`src/rtl/sparse_mul_pkg.sv`:
```
// sparse_mul_pkg: shared sizes and FSM states for the sparse_mul_256_16 host sequencer.
package sparse_mul_pkg;
  localparam int N = 512;
  localparam int H = 256;
  localparam int CORE_NUM = 2;
  localparam int COEFF_WIDTH = 8;
  localparam int POS_WIDTH = $clog2(N);
  localparam int POS_RAM_DEPTH = (H + CORE_NUM - 1) / CORE_NUM;
  localparam int POS_RAM_WIDTH = (POS_WIDTH + 1) * CORE_NUM;
  localparam int RES_LEN = N / 2;
  localparam int POS_AW = $clog2(POS_RAM_DEPTH);
  localparam int RES_AW = $clog2(RES_LEN);
  localparam int RCNT_W = RES_AW + 1;
  typedef enum logic [2:0] {IDLE, LOAD_POLY, LOAD_POS, START, WAIT_DONE, READ, DRAIN} state_t;
endpackage

```
`src/rtl/sparse_mul_host_ctrl_res_skid_fifo.sv`:
```
// res_skid_fifo: 2-entry result FIFO absorbing read data that returns one cycle after issue.
module res_skid_fifo import sparse_mul_pkg::*; (
  input  logic                   clk,
  input  logic                   rst,
  input  logic                   push,
  input  logic                   pop,
  input  logic [COEFF_WIDTH-1:0] din,
  output logic [COEFF_WIDTH-1:0] dout,
  output logic [1:0]             count
);
  logic [COEFF_WIDTH-1:0] mem [2];
  logic wp, rp;
  assign dout = mem[rp];
  always_ff @(posedge clk or posedge rst)
    if (rst) begin
      mem[0] <= '0;
      mem[1] <= '0;
      wp <= 1'b0;
      rp <= 1'b0;
      count <= '0;
    end else begin
      if (push) begin
        mem[wp] <= din;
        wp <= ~wp;
      end
      if (pop) rp <= ~rp;
      count <= count + 2'(push) - 2'(pop);
    end
endmodule

```
`src/rtl/sparse_mul_host_ctrl.sv`:
```
// sparse_mul_host_ctrl: loads the multiplier RAMs from two streams, runs it, and streams results out.
// Define SPARSE_MUL_CYCLE_CNT_EN to add the compute_cycles port.
module sparse_mul_host_ctrl import sparse_mul_pkg::*; (
  input  logic                     clk,
  input  logic                     rst,
  input  logic                     cmd_start,
  output logic                     busy,
  output logic                     job_done,
  input  logic                     poly_valid,
  output logic                     poly_ready,
  input  logic [COEFF_WIDTH-1:0]   poly_data,
  input  logic                     pos_valid,
  output logic                     pos_ready,
  input  logic [POS_RAM_WIDTH-1:0] pos_data,
  output logic                     mem_poly_wren,
  output logic [POS_WIDTH-1:0]     mem_poly_wr_addr,
  output logic [COEFF_WIDTH-1:0]   mem_poly_din,
  output logic                     mem_pos_wren,
  output logic [POS_AW-1:0]        mem_pos_wr_addr,
  output logic [POS_RAM_WIDTH-1:0] mem_pos_din,
  output logic                     mul_start,
  input  logic                     mul_done,
  output logic                     res_rden,
  output logic [RES_AW-1:0]        res_rd_addr,
  input  logic [COEFF_WIDTH-1:0]   res_rdata,
  output logic                     res_valid,
  input  logic                     res_ready,
  output logic [COEFF_WIDTH-1:0]   res_data
`ifdef SPARSE_MUL_CYCLE_CNT_EN
  ,
  output logic [31:0]              compute_cycles
`endif
);
  state_t state, state_n;
  logic [POS_WIDTH-1:0] cnt;
  logic [RCNT_W-1:0] rcnt;
  logic [1:0] fcount;
  logic inflight, pop, last_poly, last_pos;
  assign busy = state != IDLE;
  assign poly_ready = state == LOAD_POLY;
  assign pos_ready = state == LOAD_POS;
  assign mem_poly_wren = poly_ready & poly_valid;
  assign mem_pos_wren = pos_ready & pos_valid;
  assign mem_poly_wr_addr = cnt;
  assign mem_pos_wr_addr = cnt[POS_AW-1:0];
  assign mem_poly_din = mem_poly_wren ? poly_data : '0;
  assign mem_pos_din = mem_pos_wren ? pos_data : '0;
  assign last_poly = mem_poly_wren && int'(cnt) == N - 1;
  assign last_pos = mem_pos_wren && int'(cnt) == POS_RAM_DEPTH - 1;
  assign mul_start = state == START;
  assign res_valid = fcount != 2'd0;
  assign pop = res_valid & res_ready;
  // Occupancy after this cycle's pop must leave room for the new read's data.
  assign res_rden = state == READ && int'(rcnt) < RES_LEN &&
                    int'(fcount) + int'(inflight) - int'(pop) < 2;
  assign res_rd_addr = rcnt[RES_AW-1:0];
  always_comb begin
    state_n = state;
    case (state)
      IDLE:      state_n = cmd_start ? LOAD_POLY : IDLE;
      LOAD_POLY: state_n = last_poly ? LOAD_POS : LOAD_POLY;
      LOAD_POS:  state_n = last_pos ? START : LOAD_POS;
      START:     state_n = WAIT_DONE;
      WAIT_DONE: state_n = mul_done ? READ : WAIT_DONE;
      READ:      state_n = (res_rden && int'(rcnt) == RES_LEN - 1) ? DRAIN : READ;
      DRAIN:     state_n = (fcount == 2'd0 && !inflight) ? IDLE : DRAIN;
      default:   state_n = IDLE;
    endcase
  end
  always_ff @(posedge clk or posedge rst)
    if (rst) begin
      state <= IDLE;
      cnt <= '0;
      rcnt <= '0;
      inflight <= 1'b0;
      job_done <= 1'b0;
    end else begin
      state <= state_n;
      cnt <= (state == IDLE || last_poly || last_pos) ? '0 : cnt + POS_WIDTH'(mem_poly_wren | mem_pos_wren);
      rcnt <= state == IDLE ? '0 : rcnt + RCNT_W'(res_rden);
      inflight <= res_rden;
      job_done <= state == DRAIN && state_n == IDLE;
    end
  res_skid_fifo u_fifo (
    .clk(clk),
    .rst(rst),
    .push(inflight),
    .pop(pop),
    .din(res_rdata),
    .dout(res_data),
    .count(fcount)
  );
`ifdef SPARSE_MUL_CYCLE_CNT_EN
  always_ff @(posedge clk or posedge rst)
    if (rst) compute_cycles <= '0;
    else if (state == START) compute_cycles <= '0;
    else if (state == WAIT_DONE && !(&compute_cycles)) compute_cycles <= compute_cycles + 32'd1;
`endif
endmodule

```
`config.mk`:
```
export PLATFORM = asap7
export DESIGN_NAME = sparse_mul_host_ctrl
export DESIGN_NICKNAME = d
export VERILOG_FILES = /design/src/rtl/sparse_mul_pkg.sv /design/src/rtl/sparse_mul_host_ctrl_res_skid_fifo.sv /design/src/rtl/sparse_mul_host_ctrl.sv
export SDC_FILE = /design/constraint.sdc
export NUM_CORES = 1
export LEC_CHECK = 0
export BUFFER_PORTS_ARGS = -buffer_cell BUFx4_ASAP7_75t_R
export CAP_MARGIN = 20
export CORE_ASPECT_RATIO = 1.2
export CORE_MARGIN = 1
export CORE_UTILIZATION = 51
export CORNER = TC
export CTS_BUF_LIST = BUFx16f_ASAP7_75t_R
export DETAILED_ROUTE_END_ITERATION = 10
export PLACE_DENSITY = 0.8
export REMOVE_ABC_BUFFERS = 1
export SYNTH_ARGS = -nofsm -noshare
export SYNTH_HDL_FRONTEND = slang
export SYNTH_SLANG_ARGS = --single-unit
```
`constraint.sdc`:
```
# times in ps, capacitances in fF
create_clock -name clk -period 340 [get_ports clk]
set_input_delay 68 -clock clk [delete_from_list [all_inputs] [get_ports clk]]
set_output_delay 68 -clock clk [all_outputs]
set_load 3 [all_outputs]
```
==> out/summary.txt, run 1 <==
Seq/Total Area, Yosys: 43.8%
GRT overflow: 0
Proportion of power drawn by the clock network: 24.7%
CP Depth: 6
Reg power frac: 22.5%
R2r endpoint: state[0]$_DFF_PP0_
Worst Setup Start Kind: flop
Slowest-stage cell, CP: DFFASRHQNx1
Max-slew violations: 0
Least-Margin Pin Slew: 183 ps
Clk slew on worst S/H paths: 13 ps
Clk root buf: BUFx16f
Yosys reg bits: 43
GP Congestion: 0.573
CTS tree: built
Layout area overhead: 43.4%
Power per cell area: 13200 nW/µm²
Setup CP Type: flop to output pin
CP required: 272 ps
Switching Power: 272 µW
Syn Inst Count: 280
Setup slack after layout: 6.03 ps
Diode count: 0
Max_cap viols: 0
Mean post-synth cell area: 0.133 µm²
Final setup violation count: 0
Total GRT Usage: 8.69%
Worst endpoint data arrival time: 266 ps
GR M4 Demand/Resource: 3.17%
Via count: 3016
Fin nets: 468
CP max stage delay: 78 ps
Util after Layout: 75.2%
M2 Use GR: 16.3%
Crit path buffers/inverters: 3
Avg WL per Cell: 1.64 µm
Final antenna-violating net count: 0
Netlist Area Pre-Place: 37.2 µm²
Leakage power: 0.0498 µW
Wire length of the first global-routing pass: 1.27 mm
Setup TNS: 0 ps
M3 GRT Util: 18.5%
Largest net degree at the start of global routing: 44
Initial core utilization: 52.5%
Final hold violation count: 0
Max Fclk: 2990 MHz
Number of global-route vias before repair: 2899
Sw frac: 38.8%
Status: finished clean
Total CTS buffers: 5
Internal power: 430 µW
CTS Hold Buffers Added: 0
Yosys warns: 1
Total clock sinks: 43
HPWL after DPL: 634 µm
CP endpoint: mem_pos_din[3]
Relative slew slack: 42.8%
Die ar.: 111 µm²
Clk buf depth: 2
Register-to-Register Path Depth: 5
HP Class: input pin to flop
Die Wd: 9.80 µm
# H-tree levels: 2
Clock latency at the later pin of the worst-skew pair: 41 ps
Routed Wire Length: 812 µm
Detailed Route Iter0 Violations: 44
Critical path endpoint category: output pin
Post-route DRC violation count: 0
Layout cell share with drive strength beyond 1: 49.8%
R2r setup slk: 52 ps
Post-place setup slack: 38.4 ps
Min Tclk post-route: 334 ps
Worst Setup SP: state[0]$_DFF_PP0_
Commonest non-fill, non-tap cells in the layout: 111 x BUFx4, 43 x DFFASRHQNx1, 43 x TIEHIx1, 35 x INVx1, 31 x AND2x2
Setup Skew: 2.75 ps
Vias per inst: 6.11
GRT busiest layer: M3
# IOs: 112
Max Fanout on Critical Path: 22
FP Rows: 34
Die Ht: 11.4 µm
Maximum vdd ir drop: 3.61 mV
Area of the core: 70.9 µm²
Cell Chain, Critical Path: NAND2x1, OR3x1, INVx1, BUFx6f, AND2x2, BUFx4
First-pass DRT Iterations: 2
Count of different cell masters after synthesis: 32
Worst r2r src: state[0]$_DFF_PP0_
Comb power frac: 52.7%
Crit path max-delay family: simple AND/OR/NAND/NOR gates
Final period util: 98.2%
Port bufs: 111
Most common cell after layout, fill and taps aside: BUFx4
==> cell usage after synthesis <==
cell	count	area, µm²
OA22x2	1	0.146
AO32x1	1	0.117
BUFx2	23	1.68
OR5x1	3	0.350
XOR2x2	2	0.321
AND5x2	1	0.292
AND3x2	1	0.102
AND4x1	1	0.102
DFFASRHQNx1	43	16.3
NAND3x1	1	0.160
AO21x2	1	0.102
NAND2x2	1	0.146
XNOR2x2	9	1.44
OR2x4	1	0.117
BUFx4f	1	0.117
INVx1	37	1.62
AO221x2	1	0.160
NAND2x1	30	2.62
AND2x2	31	2.71
OR2x2	3	0.262
INVx2	2	0.117
NOR2x1	3	0.262
OA21x2	27	2.76
OR4x1	7	0.714
AOI21x1	1	0.117
AO21x1	9	0.787
AND3x1	25	2.19
OAI21x1	6	0.700
AND5x1	1	0.117
BUFx3	1	0.0875
TIEHIx1	1	0.0437
OR3x1	5	0.437
==> kinds of logic after synthesis <==
| group | after synthesis | synth area share (%) |
|---|---|---|
| AND/OR/NAND/NOR | 114 | 28.5 |
| buffers and inverters | 64 | 9.72 |
| AO/OA/AOI/OAI | 47 | 13.1 |
| flip-flops | 43 | 43.8 |
| XOR/XNOR | 11 | 4.74 |
| other | 1 | 0.118 |
==> power groups by stage <==
stage          clock, µW  combinational (µW)  sequential [µW]
6_report             174                 370              158
2_1_floorplan          0                 209              159
4_1_cts              173                 354              163
5_1_grt              179                 385              160
3_5_place_dp           0                 352              165
3_3_place_gp           0                 350              164
==> sequential cells by signal, indices dropped and copies added, names as in the netlist <==
register and count:
inflight 1, job_done 1, mem_poly_wr_addr 9, rcnt 9, state 3, u_fifo.count 2
u_fifo.mem 16, u_fifo.rp 1, u_fifo.wp 1
==> metal layers <==
| metal | routed length, µm | part of all wire, % |
|---|---|---|
| M7 | 0 | 0 |
| M6 | 0 | 0 |
| M5 | 91 | 11 |
| M4 | 68 | 8.4 |
| M3 | 396 | 49 |
| M2 | 256 | 32 |
==> final cells by class <==
| cell class | count | area, µm² |
|---|---|---|
| multi-input cells | 172 | 17.2 |
| repair buffers | 121 | 12.3 |
| clock buffers | 5 | 1.60 |
| tie cells | 43 | 1.88 |
| fillers | 390 | 17.6 |
| flip-flops and latches | 43 | 16.3 |
| well taps | 68 | 1.98 |
| inverters | 39 | 1.78 |
| clock inverters | 3 | 0.292 |
==> how the worst min path moves through the flow <==
| stage | start | endpoint | slack, ps | depth (start not counted) |
|---|---|---|---|---|
| 2_1_floorplan | rcnt[8]$_DFF_PP0_ | rcnt[8]$_DFF_PP0_ | 58 | 1 |
| 3_3_place_gp | rcnt[8]$_DFF_PP0_ | rcnt[8]$_DFF_PP0_ | 61 | 1 |
| 3_5_place_dp | rcnt[8]$_DFF_PP0_ | rcnt[8]$_DFF_PP0_ | 61 | 1 |
| 4_1_cts | res_rdata[0] | u_fifo.mem[8]$_DFFE_PP0P_ | 59 | 2 |
| 5_1_grt | res_rdata[3] | u_fifo.mem[3]$_DFFE_PP0P_ | 58 | 2 |
| 6_report | res_rdata[4] | u_fifo.mem[12]$_DFFE_PP0P_ | 59 | 2 |
==> worst reg2reg max path, stage by stage, from the launching register on <==
cell         delay (ps)
DFFASRHQNx1          80
INVx2                25
AND5x2               48
NAND2x2              19
OR5x1                66
AO221x2              45
==> stage by stage <==
stage	instances	cell area, µm²	hold slack (ps)	total power [µW]
after floorplan	297	37.1	58.1	369
after global placement	480	50.8	60.8	514
after detailed placement	480	50.8	61.4	516
after CTS	488	52.8	59.5	691
after global routing	494	53.3	58.5	724
final	494	53.3	59.2	702
==> timing repair <==
| action | CTS | global route |
|---|---|---|
| gates resized for setup | 3 | 2 |
| setup buffers | 0 | 6 |
| gates cloned | 0 | 0 |
| pin swaps | 1 | 1 |
| endpoints found under the setup margin | 21 | 30 |
No activity file was read; power rests on OpenSTA's default activity.
==> run 2, diff against run 1 <==
--- a/config.mk
+++ b/config.mk
@@ -7,7 +7,6 @@
 export LEC_CHECK = 0
 export BUFFER_PORTS_ARGS = -buffer_cell BUFx4_ASAP7_75t_R
 export CAP_MARGIN = 20
-export CORE_ASPECT_RATIO = 1.2
 export CORE_MARGIN = 1
 export CORE_UTILIZATION = 51
 export CORNER = TC
==> out/summary.txt, run 2 (synthesized netlist as in run 1, its figures left out) <==
Setup TNS: 0 ps
Avg WL per Cell: 1.64 µm
RSZ-0062 raised after global routing: no
Die Wd: 10.5 µm
# IOs: 112
Clk buf depth: 2
WL M2: 256 µm
DR top layer: M5
Placed cells: 475
Fin nets: 470
Final period util: 98.4%
CP max stage delay: 71 ps
FP Rows: 31
Max-slew violations: 0
Power per cell area: 13000 nW/µm²
Least-Margin Pin Slew: 146 ps
Worst Setup Start Kind: flop
CTS Hold Buffers Added: 0
Non-Filler Instances: 489
Routed Wire Length: 803 µm
Top reg by flops: u_fifo.mem
CTS tree: built
Port bufs: 111
Cell Chain, Critical Path: NAND2x1, OR3x1, INVx1, BUFx4f, AND2x2, BUFx4
Post-route DRC violation count: 0
Slowest-stage cell, CP: DFFASRHQNx1
Die ar.: 111 µm²
Setup Skew: 3.30 ps
Total CTS buffers: 5
Setup CP Type: flop to output pin
Clk slew on worst S/H paths: 11 ps
HP Start: res_rdata[3]
Final antenna-violating net count: 0
Number of global-route vias before repair: 2867
GP Congestion: 0.561
Worst r2r src: state[2]$_DFF_PP0_
Total clock sinks: 43
Critical path endpoint category: output pin
Relative slew slack: 54.3%
Worst Setup SP: state[2]$_DFF_PP0_
Total GRT Usage: 8.79%
Vias per inst: 6.00
Layout cell share with drive strength beyond 1: 49.4%
M4 routed WL: 81 µm
Fillers: 387
# H-tree levels: 2
Max_cap viols: 0
GRT overflow: 0
Clk root buf: BUFx16f
Die Ht: 10.5 µm
Routed wl M3: 390 µm
Initial core utilization: 52.4%
First-pass DRT Iterations: 3
Largest net degree at the start of global routing: 44
Max Fclk: 2990 MHz
HP Class: input pin to flop
Layout area overhead: 42.8%
Most common cell after layout, fill and taps aside: BUFx4
Detailed Route Iter0 Violations: 42
Final hold violation count: 0
HPWL after DPL: 634 µm
Min Tclk post-route: 334 ps
Maximum vdd ir drop: 3.66 mV
Diode count: 0
CP required: 272 ps
Via count: 2933
Status: finished clean
Largest register FFs: 16
Leakage power: 0.0498 µW
Area of the core: 71.0 µm²
Commonest non-fill, non-tap cells in the layout: 111 x BUFx4, 43 x DFFASRHQNx1, 43 x TIEHIx1, 37 x INVx1, 31 x AND2x2
Final setup violation count: 0
Worst endpoint data arrival time: 266 ps
R2r setup slk: 55 ps
Wire length of the first global-routing pass: 1.28 mm
Max Fanout on Critical Path: 21
Clock latency at the later pin of the worst-skew pair: 41 ps
==> run 2: repair_timing <==
action,4_1_cts,5_1_grt
hold endpoints to repair,0,0
setup buffers,4,3
pin swaps,0,0
resized for setup,0,1
endpoints found under the setup margin,21,21
==> run 2: where the power goes <==
part           internal, µW  switching (µW)
registers               125            26.1
clock network           104            59.3
logic                   196             179
total                   424             264
==> run 2: metrics by stage <==
step / util (%) / worst slack [ps] / total power (µW) / instance area (µm²) / hold WS, ps
6_report: 74.9 / 5.55 / 689 / 53.1 / 59.2
5_1_grt: 74.9 / 0.764 / 711 / 53.1 / 58.5
4_1_cts: 74.5 / 4.58 / 688 / 52.8 / 60.0
3_5_place_dp: 71.5 / 37.6 / 516 / 50.7 / 60.9
3_3_place_gp: 71.5 / 39.7 / 512 / 50.7 / 59.7
2_1_floorplan: - / 23.1 / 369 / 37.1 / 58.1
==> run 2: cell type report <==
cell class / count / area (µm²) / share of cell area [%]
inverters: 39 / 1.74 / 3.27
flip-flops and latches: 43 / 16.3 / 30.7
tie cells: 43 / 1.88 / 3.54
clock inverters: 2 / 0.160 / 0.302
repair buffers: 123 / 12.4 / 23.4
multi-input cells: 172 / 17.2 / 32.4
well taps: 62 / 1.81 / 3.40
clock buffers: 5 / 1.60 / 3.02
==> run 2: per-layer routing <==
| metal | track usage (%) | up-vias |
|---|---|---|
| M1 | - | 1139 |
| M2 | 17.5 | 1512 |
| M3 | 17.9 | 194 |
| M4 | 3.61 | 88 |
| M5 | 4.07 | 0 |
| M6 | 0 | 0 |
| M7 | 0 | - |
==> run 2: worst max-delay path: cells and delay by family (launching register included) <==
family	cells	cell delay, ps
buffers and inverters	3	72
flip-flops	1	71
AND/OR/NAND/NOR	3	79
==> run 2: path summary, 6_finish.rpt <==
kind / end / cells after the start
max: mem_pos_din[1] / 6
min: u_fifo.mem[11]$_DFFE_PP0P_ / 2
max reg2reg: state[0]$_DFF_PP0_ / 5
min reg2reg: rcnt[8]$_DFF_PP0_ / 1
max in group asynchronous: u_fifo.count[1]$_DFF_PP0_ / 3
min in group asynchronous: mem_poly_wr_addr[3]$_DFF_PP0_ / 3
==> run 3, diff against run 2 <==
--- a/config.mk
+++ b/config.mk
@@ -14,6 +14,7 @@
 export DETAILED_ROUTE_END_ITERATION = 10
 export PLACE_DENSITY = 0.8
 export REMOVE_ABC_BUFFERS = 1
+export SLEW_MARGIN = 25
 export SYNTH_ARGS = -nofsm -noshare
 export SYNTH_HDL_FRONTEND = slang
 export SYNTH_SLANG_ARGS = --single-unit
==> constraint.sdc (replaced) <==
# times in ps, capacitances in fF
create_clock -name clk -period 350 [get_ports clk]
set_input_delay 70 -clock clk [delete_from_list [all_inputs] [get_ports clk]]
set_output_delay 70 -clock clk [all_outputs]
set_load 3 [all_outputs]
==> out/summary.txt, run 3 (synthesized netlist as in run 1, its figures left out) <==
Fillers: 384
Relative slew slack: 55.5%
Die ar.: 111 µm²
Clk slew on worst S/H paths: 11 ps
Diode count: 0
Leakage power: 0.0491 µW
Worst Setup Start Kind: flop
CTS Hold Buffers Added: 0
Layout area overhead: 41.9%
Largest register FFs: 16
Reg power frac: 22.3%
Setup slack after layout: 10.8 ps
# H-tree levels: 2
Initial core utilization: 52.4%
Critical path endpoint category: output pin
Wire length of the first global-routing pass: 1.25 mm
Proportion of power drawn by the clock network: 23.9%
DR top layer: M5
Clk buf depth: 2
Clock latency at the later pin of the worst-skew pair: 40 ps
Setup TNS: 0 ps
Min Tclk post-route: 339 ps
Max-slew violations: 0
Worst endpoint data arrival time: 269 ps
Comb power frac: 53.8%
Total CTS buffers: 5
Final setup violation count: 0
First-pass DRT Iterations: 2
Top reg by flops: u_fifo.mem
HPWL after DPL: 627 µm
Max Fclk: 2950 MHz
Clk root buf: BUFx16f
Max_cap viols: 0
Least-Margin Pin Slew: 142 ps
Final period util: 96.9%
Total GRT Usage: 8.48%
Detailed Route Iter0 Violations: 48
FP Rows: 31
Number of global-route vias before repair: 2831
Vias per inst: 6.05
Commonest non-fill, non-tap cells in the layout: 111 x BUFx4, 43 x DFFASRHQNx1, 43 x TIEHIx1, 38 x INVx1, 31 x AND2x2
Layout cell share with drive strength beyond 1: 48.9%
WL M2: 253 µm
Fin nets: 465
Max Fanout on Critical Path: 7
Power per cell area: 12500 nW/µm²
HP Class: flop to flop
Area of the core: 71.0 µm²
CP required: 280 ps
GRT overflow: 0
Port bufs: 111
Most common cell after layout, fill and taps aside: BUFx4
Switching Power: 253 µW
Avg WL per Cell: 1.58 µm
Sw frac: 38.3%
# IOs: 112
Setup Skew: 2.70 ps
Post-place setup slack: 30.9 ps
Routed Wire Length: 766 µm
Internal power: 409 µW
Post-route DRC violation count: 0
WHS: 61.2 ps
Setup CP Type: flop to output pin
CTS tree: built
Final antenna-violating net count: 0
Maximum vdd ir drop: 4.33 mV
Via count: 2936
Status: finished clean
Routed wl M3: 365 µm
GP Congestion: 0.570
Largest net degree at the start of global routing: 44
RSZ-0062 raised after global routing: no
Total clock sinks: 43
Die Wd: 10.5 µm
Final hold violation count: 0
M4 routed WL: 78 µm
Die Ht: 10.5 µm
[run 3: critical path, cell delays in order, from the launching register on]
cell	delay [ps]
DFFASRHQNx1	74
OR2x4	41
OA22x2	34
NAND2x2	23
INVx2	21
BUFx4	34
[run 3: cell type report]
cell class / count / area (µm²) / area share, %
clock inverters: 3 / 0.190 / 0.359
tie cells: 43 / 1.88 / 3.56
repair buffers: 118 / 12.0 / 22.7
multi-input cells: 172 / 17.2 / 32.7
clock buffers: 5 / 1.60 / 3.04
flip-flops and latches: 43 / 16.3 / 30.9
inverters: 39 / 1.74 / 3.29
well taps: 62 / 1.81 / 3.43
[run 3: layer usage]
metal,global-route usage (%),vias to the layer above
M1,-,1130
M7,0,-
M6,0,0
M2,17.2,1501
M3,17.3,221
M4,3.10,84
M5,3.95,0
[run 3: worst paths after layout]
kind	from	end	slack [ps]	cells after the start
min	rcnt[8]$_DFF_PP0_	rcnt[8]$_DFF_PP0_	61	1
min reg2reg	rcnt[8]$_DFF_PP0_	rcnt[8]$_DFF_PP0_	61	1
max reg2reg	state[0]$_DFF_PP0_	state[0]$_DFF_PP0_	64	6
min in group asynchronous	rst	mem_poly_wr_addr[0]$_DFF_PP0_	78	3
max	u_fifo.count[0]$_DFF_PP0_	res_rden	11	5
max in group asynchronous	rst	rcnt[6]$_DFF_PP0_	238	3
[run 3: through the flow]
step / cells / cell area, µm² / power, µW / utilization (%)
CTS: 485 / 52.7 / 663 / 74.3
global route: 485 / 52.8 / 684 / 74.4
floorplan: 297 / 37.1 / 358 / -
detailed placement: 476 / 50.8 / 503 / 71.6
global placement: 476 / 50.8 / 500 / 71.6
finish: 485 / 52.8 / 662 / 74.4
[run 3: power by group through the flow]
stage,registers [µW],clock network [µW],logic (µW)
after floorplan,155,0,203
after global placement,150,0,350
after detailed placement,151,0,352
after CTS,148,159,357
after global routing,150,164,370
final,148,158,356
[run 3: what timing repair did]
action / CTS / global route
setup endpoints to repair: 20 / 20
gates resized for setup: 1 / 3
pin swaps: 0 / 0
setup buffers: 1 / 0
